[src/rtl/div_unit.sv]
// Multicycle signed divider (restoring, one quotient bit per clock) for the MIPS DIV path.
// Quotient truncates toward zero; the remainder takes the sign of the dividend.
module div_unit #(
    parameter int WIDTH = 32
) (
    input  logic             clk,
    input  logic             reset,
    input  logic             div_start,
    input  logic [WIDTH-1:0] dividend,
    input  logic [WIDTH-1:0] divisor,
    output logic [WIDTH-1:0] hi,
    output logic [WIDTH-1:0] lo,
    output logic             busy,
    output logic             done,
    output logic             div0,
    output logic [1:0]       dbg_state
);

    localparam int CW = $clog2(WIDTH) + 1;

    typedef enum logic [1:0] {
        IDLE = 2'd0,
        CALC = 2'd1,
        FIX  = 2'd2
    } state_t;

    state_t           state_q;
    logic [WIDTH:0]   dvsr_q;
    logic [WIDTH-1:0] rem_q;
    logic [WIDTH-1:0] quot_q;
    logic [CW-1:0]    cnt_q;
    logic             neg_quot_q;
    logic             neg_rem_q;
    logic [WIDTH-1:0] hi_q;
    logic [WIDTH-1:0] lo_q;
    logic             busy_q;
    logic             done_q;
    logic             div0_q;

    logic [WIDTH-1:0] dvd_abs;
    logic [WIDTH-1:0] dvs_abs;
    logic [WIDTH:0]   rem_sh;
    logic [WIDTH:0]   trial;
    logic [WIDTH-1:0] rem_d;
    logic [WIDTH-1:0] quot_d;

    // Magnitudes are taken as unsigned, so |-2^(WIDTH-1)| is exact.
    always_comb begin
        dvd_abs = dividend[WIDTH-1] ? (~dividend + 1'b1) : dividend;
        dvs_abs = divisor[WIDTH-1]  ? (~divisor + 1'b1)  : divisor;
    end

    // One restoring step: shift {rem,quot} left, try to subtract the divisor.
    always_comb begin
        rem_sh = {rem_q, quot_q[WIDTH-1]};
        trial  = rem_sh - dvsr_q;
        rem_d  = rem_sh[WIDTH-1:0];
        quot_d = {quot_q[WIDTH-2:0], 1'b0};
        if (!trial[WIDTH]) begin
            rem_d  = trial[WIDTH-1:0];
            quot_d = {quot_q[WIDTH-2:0], 1'b1};
        end
    end

    always_ff @(posedge clk or posedge reset) begin
        if (reset) begin
            state_q    <= IDLE;
            dvsr_q     <= '0;
            rem_q      <= '0;
            quot_q     <= '0;
            cnt_q      <= '0;
            neg_quot_q <= 1'b0;
            neg_rem_q  <= 1'b0;
            hi_q       <= '0;
            lo_q       <= '0;
            busy_q     <= 1'b0;
            done_q     <= 1'b0;
            div0_q     <= 1'b0;
        end else begin
            done_q <= 1'b0;
            div0_q <= 1'b0;
            case (state_q)
                IDLE: begin
                    if (div_start) begin
                        if (divisor == '0) begin
                            div0_q <= 1'b1;
                        end else begin
                            dvsr_q     <= {1'b0, dvs_abs};
                            quot_q     <= dvd_abs;
                            rem_q      <= '0;
                            cnt_q      <= '0;
                            neg_rem_q  <= dividend[WIDTH-1];
                            neg_quot_q <= dividend[WIDTH-1] ^ divisor[WIDTH-1];
                            busy_q     <= 1'b1;
                            state_q    <= CALC;
                        end
                    end
                end
                CALC: begin
                    rem_q  <= rem_d;
                    quot_q <= quot_d;
                    cnt_q  <= cnt_q + 1'b1;
                    if (cnt_q == CW'(WIDTH - 1)) begin
                        state_q <= FIX;
                    end
                end
                FIX: begin
                    lo_q    <= neg_quot_q ? (~quot_q + 1'b1) : quot_q;
                    hi_q    <= neg_rem_q  ? (~rem_q + 1'b1)  : rem_q;
                    done_q  <= 1'b1;
                    busy_q  <= 1'b0;
                    state_q <= IDLE;
                end
                default: begin
                    busy_q  <= 1'b0;
                    state_q <= IDLE;
                end
            endcase
        end
    end

    assign hi        = hi_q;
    assign lo        = lo_q;
    assign busy      = busy_q;
    assign done      = done_q;
    assign div0      = div0_q;
    assign dbg_state = state_q;

endmodule

[config.mk]
export PLATFORM = asap7
export DESIGN_NAME = div_unit
export DESIGN_NICKNAME = d
export VERILOG_FILES = /design/src/rtl/div_unit.sv
export SDC_FILE = /design/constraint.sdc
export NUM_CORES = 1
export LEC_CHECK = 0
export BUFFER_PORTS_ARGS = -buffer_cell BUFx2_ASAP7_75t_R
export CORE_ASPECT_RATIO = 0.7
export CORE_MARGIN = 2
export CORE_UTILIZATION = 60
export CORNER = TC
export CTS_CLUSTER_DIAMETER = 5
export CTS_CLUSTER_SIZE = 25
export DETAILED_ROUTE_END_ITERATION = 8
export PLACE_DENSITY = 0.82
export RECOVER_POWER = 100
export SLEW_MARGIN = 20
export SYNTH_ARGS = -nofsm -noshare
export SYNTH_HDL_FRONTEND = slang
export SYNTH_SLANG_ARGS = --single-unit
[constraint.sdc]
# times in ps, capacitances in fF
create_clock -name clk -period 560 [get_ports clk]
set_input_delay 56 -clock clk [delete_from_list [all_inputs] [get_ports clk]]
set_output_delay 56 -clock clk [all_outputs]
set_load 0.5 [all_outputs]
* Word level (Yosys, flattened, before mapping)
Index checks and enable logic that the tools add are counted.
** Storage, ports and cells
- Output and inout port bits :: 69
- Input bits :: 67
- Bits in registers :: 173
- Logic and storage cells :: 64
** Operators by class
- Equal/unequal tests :: 6
- Muxes and demuxes :: 26
- Add/subtract/negate cells :: 6
- Bitwise gates (word level) :: 7
- Reductions and logical operators :: 7
** Operator list (count)
- $mux 32 :: 9
- $add 32x1->32 const B :: 4
- $not 32->32 :: 4
- $pmux 32 s2 :: 2
- $sub 33x32->33 :: 1
- $logic_not 32->1 :: 1
- $mux 6 :: 2
- $pmux 6 s2 :: 1
- $reduce_and 3->1 :: 4
- $mux 1 :: 7
- $add 6x1->6 const B :: 1
- $eq 6x5->1 const B :: 1
- $mux 2 :: 3
- $ne 2x2->1 const B :: 3
- $pmux 2 s2 :: 1
- $eq 2x1->1 const B :: 1
- $eq 2x2->1 const B :: 1
- $logic_not 2->1 :: 1
- $not 1->1 :: 2
- $pmux 1 s2 :: 1
- $reduce_bool 2->1 :: 1
- $xor 1x1->1 :: 1

* Logic depth before layout (Yosys ltp)
Gate-level depths: netlist of the first run.
- Depth in word-level cells :: 6
- Depth in mapped cells :: 15
- Mapped depth without buffers :: 12

* Least setup slack after synthesis of the first run
No wires, ideal clock.
- Path type :: register to register
- Start :: reg rem_q[0]
- End :: reg rem_q[30]
- Data required time :: 532.2 ps
- Clock period less this slack :: 505.1 ps
- Cell stages (with the launch flop) :: 16
- Data arrival time :: 477.3 ps
- Library setup time :: 27.8 ps
- Slack :: 54.9 ps
- Buffers on the path :: 4
- Path through :: DFFASRHQNx1 -> BUFx2 -> INVx1 -> FAx1 -> MAJx2 -> MAJx2 -> OAI21x1 -> AO211x2 -> AND2x2 -> AO32x1 -> BUFx2 -> NOR2x1 -> BUFx2 -> BUFx2 -> OA21x2 -> OAI22x1
** Between the ends
- Word-level cells in the longest chain between the ends :: 3
** Ends and longest elaborated chain
- from (decl) :: line 29 : logic [WIDTH-1:0] rem_q;
- from (signal assigned) :: line 100 : rem_q <= rem_d;
- $sub 33x32->33 :: line 56 : trial = rem_sh - dvsr_q;
- $mux 32 :: line 59 : if (!trial[WIDTH]) begin
- $pmux 32 s2 :: line 82 : case (state_q)
Every way passes these cells.
A chain may end at the register's enable or synchronous reset.

* Worst setup path in the final report of the first run
- Start :: reg quot_q[4]
- End :: reg lo_q[31] (netlist: lo[31])
** Between the ends
- Word-level cells in the longest chain between the ends :: 3
** Ends and longest elaborated chain
- from (decl) :: line 30 : logic [WIDTH-1:0] quot_q;
- from (signal assigned) :: line 89 : quot_q <= dvd_abs;
- from (signal assigned) :: line 101 : quot_q <= quot_d;
- $not 32->32 :: line 108 : lo_q <= neg_quot_q ? (~quot_q + 1'b1) : quot_q;
- $add 32x1->32 :: line 108
- $mux 32 :: line 108
- to (signal assigned) :: line 108
- to (decl) :: line 35 : logic [WIDTH-1:0] lo_q;
Every way passes these cells.

==> flow_metrics.env, run 1 <==
export IMPL_numClockSinks=173
export IMPL_die_h_microns=19.0
export IMPL_powerDensity_mw_per_mm2=14000
export IMPL_antenna_cells=0
export IMPL_worst_slew_margin_rel_pct=-99.5
export IMPL_finish_utilization_pct=69.5
export IMPL_clock_power_share_pct=13.4
export IMPL_r2r_end="lo[31]$_DFFE_PP0P_"
export IMPL_holdPathStages=3
export IMPL_cts_tree="built"
export IMPL_vdd_ir_drop_worst_uv=5470
export IMPL_whs_endpoint="dvsr_q[31]$_DFFE_PP0P_"
export IMPL_num_rows=54
export IMPL_layout_nets=1774
export IMPL_avgRoutedWirePerCell_microns=2.45
export IMPL_core_area_sq_um=310
export IMPL_worstPathCellList="AND5x1 -> AND4x1 -> AND5x1 -> AND3x1 -> AND4x1 -> AND4x1 -> AND4x1 -> AO21x1 -> XOR2x2 -> AO21x1"
export IMPL_numCtsBuffers=17
export IMPL_cp_num_buf_inv=0
export IMPL_fmaxAchievable_mhz=1920
export IMPL_reg2reg_depth=10
export IMPL_start_util_pct=61.8
export IMPL_die_area_sq_um=481
export IMPL_synth_top_cell_area_share_pct=34.2
export IMPL_ys_seq_elements=173
export IMPL_cts_buffer_depth=2
export IMPL_cts_root_buf="BUFx8"
export IMPL_clock_skew_ps=14.0
export IMPL_maxCapViolations=1
export IMPL_syn_inst=1439
export IMPL_pwr_share_seq_pct=24.9
export IMPL_vias=14700
export IMPL_drtIter0Drc=387
export IMPL_clk_pin_slew_ps=13
export IMPL_leakagePower_uw=0.162
export IMPL_die_w_microns=25.4
export IMPL_synth_cell_area_sq_um=192
export IMPL_final_area_sq_um=216
export IMPL_area_growth_pct=12.5
export IMPL_drive_gt1_share_pct=37.9
export IMPL_slowest_delay_ps=78
export IMPL_yosys_top_cells_area="DFFASRHQNx1, XNOR2x2, AO21x1"
export IMPL_p_int_uw=1760
export IMPL_syn_avg_cell_area_sq_um=0.133
export IMPL_dpl_cell_area_sq_um=209
export IMPL_yosys_area_top_type="DFFASRHQNx1"
export IMPL_p_switching_uw=1250
export IMPL_critPathKind="reg -> reg"
export IMPL_grt_max_degree=70
export IMPL_swShare_pct=41.4
export IMPL_power_total_uw=3010
export IMPL_clk_latency_ps=87
export IMPL_gp_congestion=0.637
export IMPL_slew_violations=133
export IMPL_hold_violations=0
export IMPL_startpoint_type="flop"
export IMPL_yosysUniqueCellTypes=36
export IMPL_arrival_ps=582
export IMPL_grt_pass1_vias=12600
export IMPL_finalSetupViolations=0
export IMPL_finalCritPeriodShare_pct=93.1
export IMPL_outcome="complete, but fails checks"
export IMPL_hold_path_class="in -> reg"
export IMPL_ctsHtreeMaxLevel=4
export IMPL_grt_first_pass_wirelength_microns=6830
export IMPL_ant_nets=0
export IMPL_drc=0
export IMPL_fin_crit_ps=521
export IMPL_drt_wl_total_microns=4480
export IMPL_synth_warnings=1
export IMPL_grt_usage_pct=11.0
export IMPL_worstHoldStart="divisor[30]"
export IMPL_gr_total_overflow=0
export IMPL_cp_common_cell="AND4x1"
export IMPL_end_kind="flop"
export IMPL_critPathRequiredTime_ps=621
export IMPL_hpwl_microns=3520
export IMPL_crit_path_max_fanout=8
export IMPL_io_pin_count=136
export IMPL_viasPerCell=8.03
export IMPL_p_comb_share_pct=61.7
export IMPL_io_buffers=135
export IMPL_cpLargestDelayFamily="simple AND/OR/NAND/NOR gates"
export IMPL_critPathSlowestCell="DFFASRHQNx1"
export IMPL_r2r_start="quot_q[4]$_DFFE_PP0P_"
export IMPL_cts_resized=0
export IMPL_r2r_slack_ps=39
export IMPL_drt_first_pass_iters=4
export IMPL_violations="max-capacitance violations, max-slew violations"
export IMPL_rsz0062_at_grt="no"
export IMPL_yosysSeqAreaShare_pct=34.2
export IMPL_tightest_slew_ps=638
export IMPL_setup_tns_final_ps=0
## cell families after synthesis
kind of cell | Yosys count | share of synthesized area (%)
simple gates | 417 | 19.7
compound gates | 432 | 24.2
other cells | 1 | 0.0228
xor+xnor | 164 | 13.7
flops | 173 | 34.2
buf+inv | 233 | 6.82
fa+ha+maj | 19 | 1.34
## worst max path at each step
stage,start,to,slack (ps),depth (start not counted)
finish,quot_q[4]$_DFFE_PP0P_,lo[31]$_DFFE_PP0P_,39,10
global route,rem_q[0]$_DFFE_PP0P_,rem_q[13]$_DFFE_PP0P_,27,12
CTS,quot_q[4]$_DFFE_PP0P_,lo[31]$_DFFE_PP0P_,44,10
detailed placement,dividend[1],quot_q[31]$_DFFE_PP0P_,20,10
global placement,dividend[1],quot_q[31]$_DFFE_PP0P_,29,10
floorplan,reset,busy$_DFFE_PP0P_,32,1
## worst min-delay path, cell delays in order
cell,delay [ps]
BUFx2,18
OR4x1,18
OAI21x1,7
## synth_stat cells (all sizes together)
library cell and count:
OA21 91, OR2 16, AO22 6, NAND2 104, OR3 67, NOR2 19, FA 1, INV 134
OAI21 49, DFFASRHQN 173, AOI211 3, XOR2 49, NAND3 3, AND5 8, OAI22 1, NOR3 3
AO221 14, AO211 2, MAJ 18, XNOR2 115, AO21 149, AND4 15, OA22 1, OR5 4
AOI22 6, AO31 1, AOI221 1, TIEHI 1, AND2 110, OA31 3, AO32 36, BUF 99
OA211 39, AOI21 30, AND3 46, OR4 22
## metal layers
metal	global-route usage, %	vias to the layer above	wire [microns]
M1	-	5297	-
M2	29.0	7947	1680
M3	18.2	1284	1870
M4	4.49	134	760
M5	2.80	6	154
M6	0	0	7
M7	0	-	0
## cell type report
type                    instances  area, sq um
clock buffers                  22         6.14
clock inverters                10         1.15
fillers                      1687         94.5
inverters                     134         5.86
multi-input cells            1032          113
flip-flops and latches        173         65.6
well taps                     108         3.15
tie cells                     173         7.57
repair buffers                175         13.2
## metrics by stage
| stage | setup WS [ps] | std cells | hold slack, ps |
|---|---|---|---|
| after CTS | 43.6 | 1825 | 0.833 |
| after detailed placement | 19.6 | 1792 | 70.2 |
| after global routing | 26.9 | 1827 | 1.94 |
| after floorplan | 32.3 | 1611 | 59.4 |
| after global placement | 28.5 | 1792 | 69.6 |
| final | 38.8 | 1827 | 4.68 |
## what timing repair did
action                                 in CTS  in global routing
setup buffers                               0                  0
hold buffers                                1                  2
endpoints found under the hold margin       1                  6
## cells in the final DEF, fill, tap and decap left out, types with 21 or more instances in the layout
| cell | n |
|---|---|
| TIEHIx1 | 173 |
| BUFx3 | 21 |
| NAND2x1 | 104 |
| DFFASRHQNx1 | 173 |
| AND3x1 | 46 |
| AOI21x1 | 30 |
| AO32x1 | 36 |
| BUFx2 | 153 |
| AO21x1 | 149 |
| OR3x1 | 67 |
| AND2x2 | 110 |
| INVx1 | 134 |
| OR4x1 | 22 |
| XNOR2x2 | 115 |
| OAI21x1 | 49 |
| OA211x2 | 39 |
| XOR2x2 | 49 |
| OA21x2 | 91 |
## power by group through the flow
stage / Combinational, uW / Sequential [uW] / Clock [uW]
4_1_cts: 1850 / 742 / 404
5_1_grt: 1930 / 758 / 417
6_report: 1860 / 750 / 403
2_1_floorplan: 1740 / 642 / 0
3_3_place_gp: 1820 / 744 / 0
3_5_place_dp: 1840 / 748 / 0
## state kept, by name, summed over array words and instances, names as in the netlist
register / count
cnt_q: 6
div0: 1
lo: 32
neg_rem_q: 1
dbg_state: 2
quot_q: 32
busy: 1
neg_quot_q: 1
hi: 32
done: 1
rem_q: 32
dvsr_q: 32
No activity file was read; power rests on OpenSTA's default activity.
==> run 2: changes to the inputs <==
CTS_BUF_LIST = BUFx8_ASAP7_75t_R   (was default)
==> run 2 against run 1 <==
  * Register-to-register slack hardly changed
  * Global-route usage down 0.057 points
  * Total power shrank 4.7%
  * Largest power group unchanged
  * Sequential cell count is the same
  * The flow still finishes with violations (max-capacitance violations, max-slew violations)
  * Count of clock-buffer cells in the layout shrank 3
  * Clock power down 34%
  * Routed wire length down 0.45%
  * Critical endpoint is now rem_q[19]$_DFFE_PP0P_
  * Sequential share of layout area is 0.41 points higher
  * Via count up 0.20%
==> flow_metrics.env, run 2 (synthesis results as in run 1) <==
export IMPL_hpwl_microns=3520
export IMPL_critPathKind="reg -> reg"
export IMPL_wl_m2_microns=1690
export IMPL_cts_resized=0
export IMPL_final_area_sq_um=213
export IMPL_fmaxAchievable_mhz=1920
export IMPL_die_w_microns=25.4
export IMPL_ant_nets=0
export IMPL_die_area_sq_um=481
export IMPL_rsz0062_at_grt="no"
export IMPL_numClockSinks=173
export IMPL_arrival_ps=581
export IMPL_drtIter0Drc=437
export IMPL_core_area_sq_um=310
export IMPL_finalSetupViolations=0
export IMPL_ctsHtreeMaxLevel=4
export IMPL_vdd_ir_drop_worst_uv=5230
export IMPL_start_util_pct=61.8
export IMPL_critPathRequiredTime_ps=620
export IMPL_grt_usage_pct=10.9
export IMPL_violations="max-capacitance violations, max-slew violations"
export IMPL_drc=0
export IMPL_cts_tree="built"
export IMPL_seq_area_sq_um=65.6
export IMPL_io_pin_count=136
export IMPL_clk_pin_slew_ps=19
export IMPL_layout_nets=1771
export IMPL_area_growth_pct=11.0
export IMPL_place_ws_ps=19.6
export IMPL_powerDensity_mw_per_mm2=13500
export IMPL_gp_congestion=0.637
export IMPL_outcome="complete, but fails checks"
export IMPL_cts_buffer_depth=2
export IMPL_startpoint_type="flop"
export IMPL_cts_setup_buffers=0
export IMPL_grt_max_degree=70
export IMPL_drt_first_pass_iters=4
export IMPL_whs_ps=12.3
export IMPL_cts_root_buf="BUFx8"
export IMPL_maxCapViolations=1
export IMPL_top_layer_used="M6"
export IMPL_leakagePower_uw=0.157
export IMPL_end_kind="flop"
export IMPL_num_rows=54
export IMPL_hold_violations=0
export IMPL_grt_pass1_vias=12600
export IMPL_viasPerCell=8.06
export IMPL_hold_path_class="in -> reg"
export IMPL_fillers=1703
export IMPL_slew_violations=133
export IMPL_die_h_microns=19.0
export IMPL_clk_latency_ps=68
export IMPL_worst_slew_margin_rel_pct=-101
export IMPL_multi_input_area_sq_um=113
export IMPL_fin_crit_ps=522
export IMPL_worst_slack_ps=38.4
export IMPL_antenna_cells=0
export IMPL_crit_path_max_fanout=25
export IMPL_drive_gt1_share_pct=37.8
export IMPL_io_buffers=135
export IMPL_grt_first_pass_wirelength_microns=6790
export IMPL_clock_skew_ps=5.83
export IMPL_tightest_slew_ps=642
export IMPL_vias=14700
export IMPL_dpl_cell_area_sq_um=209
export IMPL_finish_utilization_pct=68.6
export IMPL_cts_hold_buffers=0
export IMPL_dr_wl_m4_microns=738
export IMPL_setup_tns_final_ps=0
export IMPL_final_cell_mix="DFFASRHQNx1, TIEHIx1, AO21x1, BUFx2, INVx1"
export IMPL_finalCritPeriodShare_pct=93.1
export IMPL_avgRoutedWirePerCell_microns=2.44
export IMPL_drt_wl_total_microns=4460
export IMPL_numCtsBuffers=17
export IMPL_gr_total_overflow=0
export IMPL_wl_m3_microns=1870
## run 2: path summary, 6_finish.rpt
| check | from | end | slack, ps | cells after the start |
|---|---|---|---|---|
| hold / removal | div_start | div0$_DFF_PP0_ | 12 | 2 |
| min in group asynchronous | reset | lo[2]$_DFFE_PP0P_ | 130 | 2 |
| setup / recovery | rem_q[0]$_DFFE_PP0P_ | rem_q[19]$_DFFE_PP0P_ | 38 | 12 |
| setup reg to reg | rem_q[0]$_DFFE_PP0P_ | rem_q[19]$_DFFE_PP0P_ | 38 | 12 |
| max in group asynchronous | reset | div0$_DFF_PP0_ | 158 | 3 |
| hold reg to reg | hi[5]$_DFFE_PP0P_ | hi[5]$_DFFE_PP0P_ | 69 | 2 |
## run 2: final cells by class
cell class	instances	area share, %
Multi-Input combinational cell	1032	53.1
Sequential cell	173	30.8
Timing Repair Buffer	172	6.10
Tie cell	173	3.56
Inverter	134	2.75
Clock buffer	19	1.56
Tap cell	108	1.48
Clock inverter	13	0.617
## run 2: power by group
group / total (uW) / internal (uW) / switching [uW]
Sequential: 748 / 522 / 226
Combinational: 1850 / 999 / 855
Clock: 267 / 125 / 141
Total: 2870 / 1650 / 1220
## run 2: metrics by stage
| step | instances | total power (uW) |
|---|---|---|
| floorplan | 1611 | 2380 |
| global placement | 1792 | 2560 |
| detailed placement | 1792 | 2590 |
| CTS | 1824 | 2850 |
| global route | 1824 | 2960 |
| finish | 1824 | 2870 |
## run 2: critical path, cell delays in order (launching register included)
cell and delay [ps]:
DFFASRHQNx1 78, INVx1 39, FAx1 38, MAJx2 37, MAJx2 31, OAI21x1 19
AO211x2 42, AND2x2 23, AO32x1 36, NOR2x1 21, BUFx2 53, OR3x1 45
AO32x1 31
## run 2: layer usage
layer	track usage [%]	vias up
M1	-	5291
M2	28.8	7994
M3	18.1	1287
M4	4.28	123
M5	2.87	2
M6	0	0
M7	0	-
==> run 3: changes to the inputs <==
CORE_UTILIZATION = 56   (was 60)
PLACE_DENSITY = 0.81   (was 0.82)
clock period = 440 ps   (was 560 ps; I/O delays follow)
==> run 3 against run 2 <==
  * The flow finishes with violations (max-slew violations)
  * Die area grew 5.8%
  * Combinational power is 42% higher
  * Largest power group unchanged
  * Critical path depth did not move
  * Global-route usage is 0.32 points lower
  * Sequential share of layout area is 1.6 points lower
==> flow_metrics.env, run 3 (synthesis results as in run 1) <==
export IMPL_startpoint_type="flop"
export IMPL_die_area_sq_um=509
export IMPL_numCtsBuffers=17
export IMPL_vdd_ir_drop_worst_uv=7420
export IMPL_gr_total_overflow=0
export IMPL_drc=0
export IMPL_grt_pass1_vias=13100
export IMPL_rsz0062_at_grt="yes"
export IMPL_whs_ps=9.65
export IMPL_p_switching_uw=1620
export IMPL_slowest_delay_ps=71
export IMPL_grt_max_degree=83
export IMPL_slew_violations=37
export IMPL_io_pin_count=136
export IMPL_outcome="complete, but fails checks"
export IMPL_powerDensity_mw_per_mm2=17200
export IMPL_die_h_microns=19.5
export IMPL_critPathRequiredTime_ps=500
export IMPL_core_area_sq_um=333
export IMPL_worst_slack_ps=7.34
export IMPL_hpwl_microns=3670
export IMPL_arrival_ps=493
export IMPL_layout_nets=1874
export IMPL_use_m2_pct=28.4
export IMPL_worstPathCellList="INVx2 -> FAx1 -> MAJx2 -> MAJx2 -> OAI21x1 -> AO211x2 -> AND2x2 -> AO32x1 -> NOR2x2 -> BUFx12f -> OR3x1 -> AO32x1"
export IMPL_numClockSinks=173
export IMPL_io_buffers=135
export IMPL_wl_m3_microns=1960
export IMPL_antenna_cells=0
export IMPL_finalCritPeriodShare_pct=98.3
export IMPL_fin_crit_ps=433
export IMPL_p_int_uw=2230
export IMPL_area_growth_pct=17.0
export IMPL_ant_nets=0
export IMPL_final_area_sq_um=224
export IMPL_worst_slew_margin_rel_pct=-5.19
export IMPL_swShare_pct=42.1
export IMPL_drive_gt1_share_pct=42.1
export IMPL_hold_path_class="in -> reg"
export IMPL_viasPerCell=7.85
export IMPL_cts_buffer_depth=2
export IMPL_place_ws_ps=-2.81
export IMPL_critPathKind="reg -> reg"
export IMPL_m4_usage_pct=4.09
export IMPL_drtIter0Drc=515
export IMPL_leakagePower_uw=0.172
export IMPL_cp_num_buf_inv=2
export IMPL_dpl_cell_area_sq_um=219
export IMPL_crit_path_max_fanout=22
export IMPL_final_cell_mix="DFFASRHQNx1, TIEHIx1, BUFx2"
export IMPL_wl_m2_microns=1750
export IMPL_finalSetupViolations=0
export IMPL_dr_wl_m4_microns=788
export IMPL_cts_root_buf="BUFx8"
export IMPL_grt_first_pass_wirelength_microns=7020
export IMPL_maxCapViolations=0
export IMPL_tightest_slew_ps=337
export IMPL_pwr_share_seq_pct=22.8
export IMPL_start_util_pct=57.6
export IMPL_clk_pin_slew_ps=18
export IMPL_die_w_microns=26.1
export IMPL_avgRoutedWirePerCell_microns=2.39
export IMPL_hold_violations=0
export IMPL_cpLargestDelayFamily="compound AO/OA/AOI/OAI gates"
export IMPL_num_rows=56
export IMPL_violations="max-slew violations"
export IMPL_vias=15200
export IMPL_critPathSlowestCell="DFFASRHQNx1"
export IMPL_drt_first_pass_iters=4
export IMPL_busiest_layer="M2"
export IMPL_grt_usage_pct=10.6
export IMPL_drt_wl_total_microns=4610
export IMPL_m3_usage_pct=17.9
export IMPL_ctsHtreeMaxLevel=4
export IMPL_end_kind="flop"
export IMPL_clock_power_share_pct=8.9
export IMPL_clock_skew_ps=6.58
export IMPL_clk_latency_ps=68
export IMPL_p_comb_share_pct=68.3
export IMPL_fmaxAchievable_mhz=2310
export IMPL_cts_tree="built"
export IMPL_gp_congestion=0.625
==> run 3: path summary, 6_finish.rpt <==
check                                startpoint                     end  depth (start not counted)  slack, ps
max in group asynchronous                 reset   rem_q[10]$_DFFE_PP0P_                          5         31
hold reg to reg              hi[23]$_DFFE_PP0P_      hi[23]$_DFFE_PP0P_                          2         70
hold / removal                      divisor[30]  dvsr_q[31]$_DFFE_PP0P_                          3         10
setup reg to reg           rem_q[0]$_DFFE_PP0P_   rem_q[10]$_DFFE_PP0P_                         12          7
setup / recovery           rem_q[0]$_DFFE_PP0P_   rem_q[10]$_DFFE_PP0P_                         12          7
min in group asynchronous                 reset   quot_q[7]$_DFFE_PP0P_                          3         78
==> run 3: what timing repair did <==
action                                 4_1_cts  5_1_grt
hold buffers                                 1        1
setup buffers                                1        6
setup endpoints to repair                    2       29
pin swaps                                    1       13
resized for setup                            1        2
endpoints found under the hold margin        1       17
==> run 3: power groups by stage <==
stage | sequential, uW | clock (uW) | combinational [uW]
final | 878 | 344 | 2630
after global routing | 887 | 359 | 2720
after CTS | 870 | 344 | 2580
after detailed placement | 882 | 0 | 2570
after global placement | 877 | 0 | 2540
after floorplan | 817 | 0 | 2270
==> run 3: worst reg2reg max path, stage delays in order, from the launching register on <==
cell and delay (ps):
DFFASRHQNx1 71, INVx2 19, FAx1 28, MAJx2 36
MAJx2 31, OAI21x1 19, AO211x2 38, AND2x2 23
AO32x1 37, NOR2x2 26, BUFx12f 29, OR3x1 41
AO32x1 30
==> run 3: area by class of cell <==
class	instances	area [sq um]
repair buffers	275	22.5
inverters	134	5.89
clock inverters	14	2.14
multi-input cells	1032	114
tie cells	173	7.57
well taps	112	3.27
fillers	1693	109
clock buffers	18	3.15
flip-flops and latches	173	65.6
==> run 3: stage by stage <==
| stage | power, uW | setup TNS [ps] | instances | util, % |
|---|---|---|---|---|
| 2_1_floorplan | 3090 | -575 | 1611 | - |
| 3_3_place_gp | 3410 | -8.16 | 1889 | 65.6 |
| 3_5_place_dp | 3450 | -31.8 | 1889 | 65.6 |
| 4_1_cts | 3790 | 0 | 1923 | 67.3 |
| 5_1_grt | 3970 | -9.76 | 1931 | 67.3 |
| 6_report | 3850 | 0 | 1931 | 67.3 |
==> run 3: per-layer routing <==
metal | vias up | share of wire [%]
M1 | 5496 | -
M2 | 8217 | 38
M3 | 1320 | 42
M4 | 127 | 17
M5 | 2 | 2.6
M6 | 0 | 0
M7 | - | 0
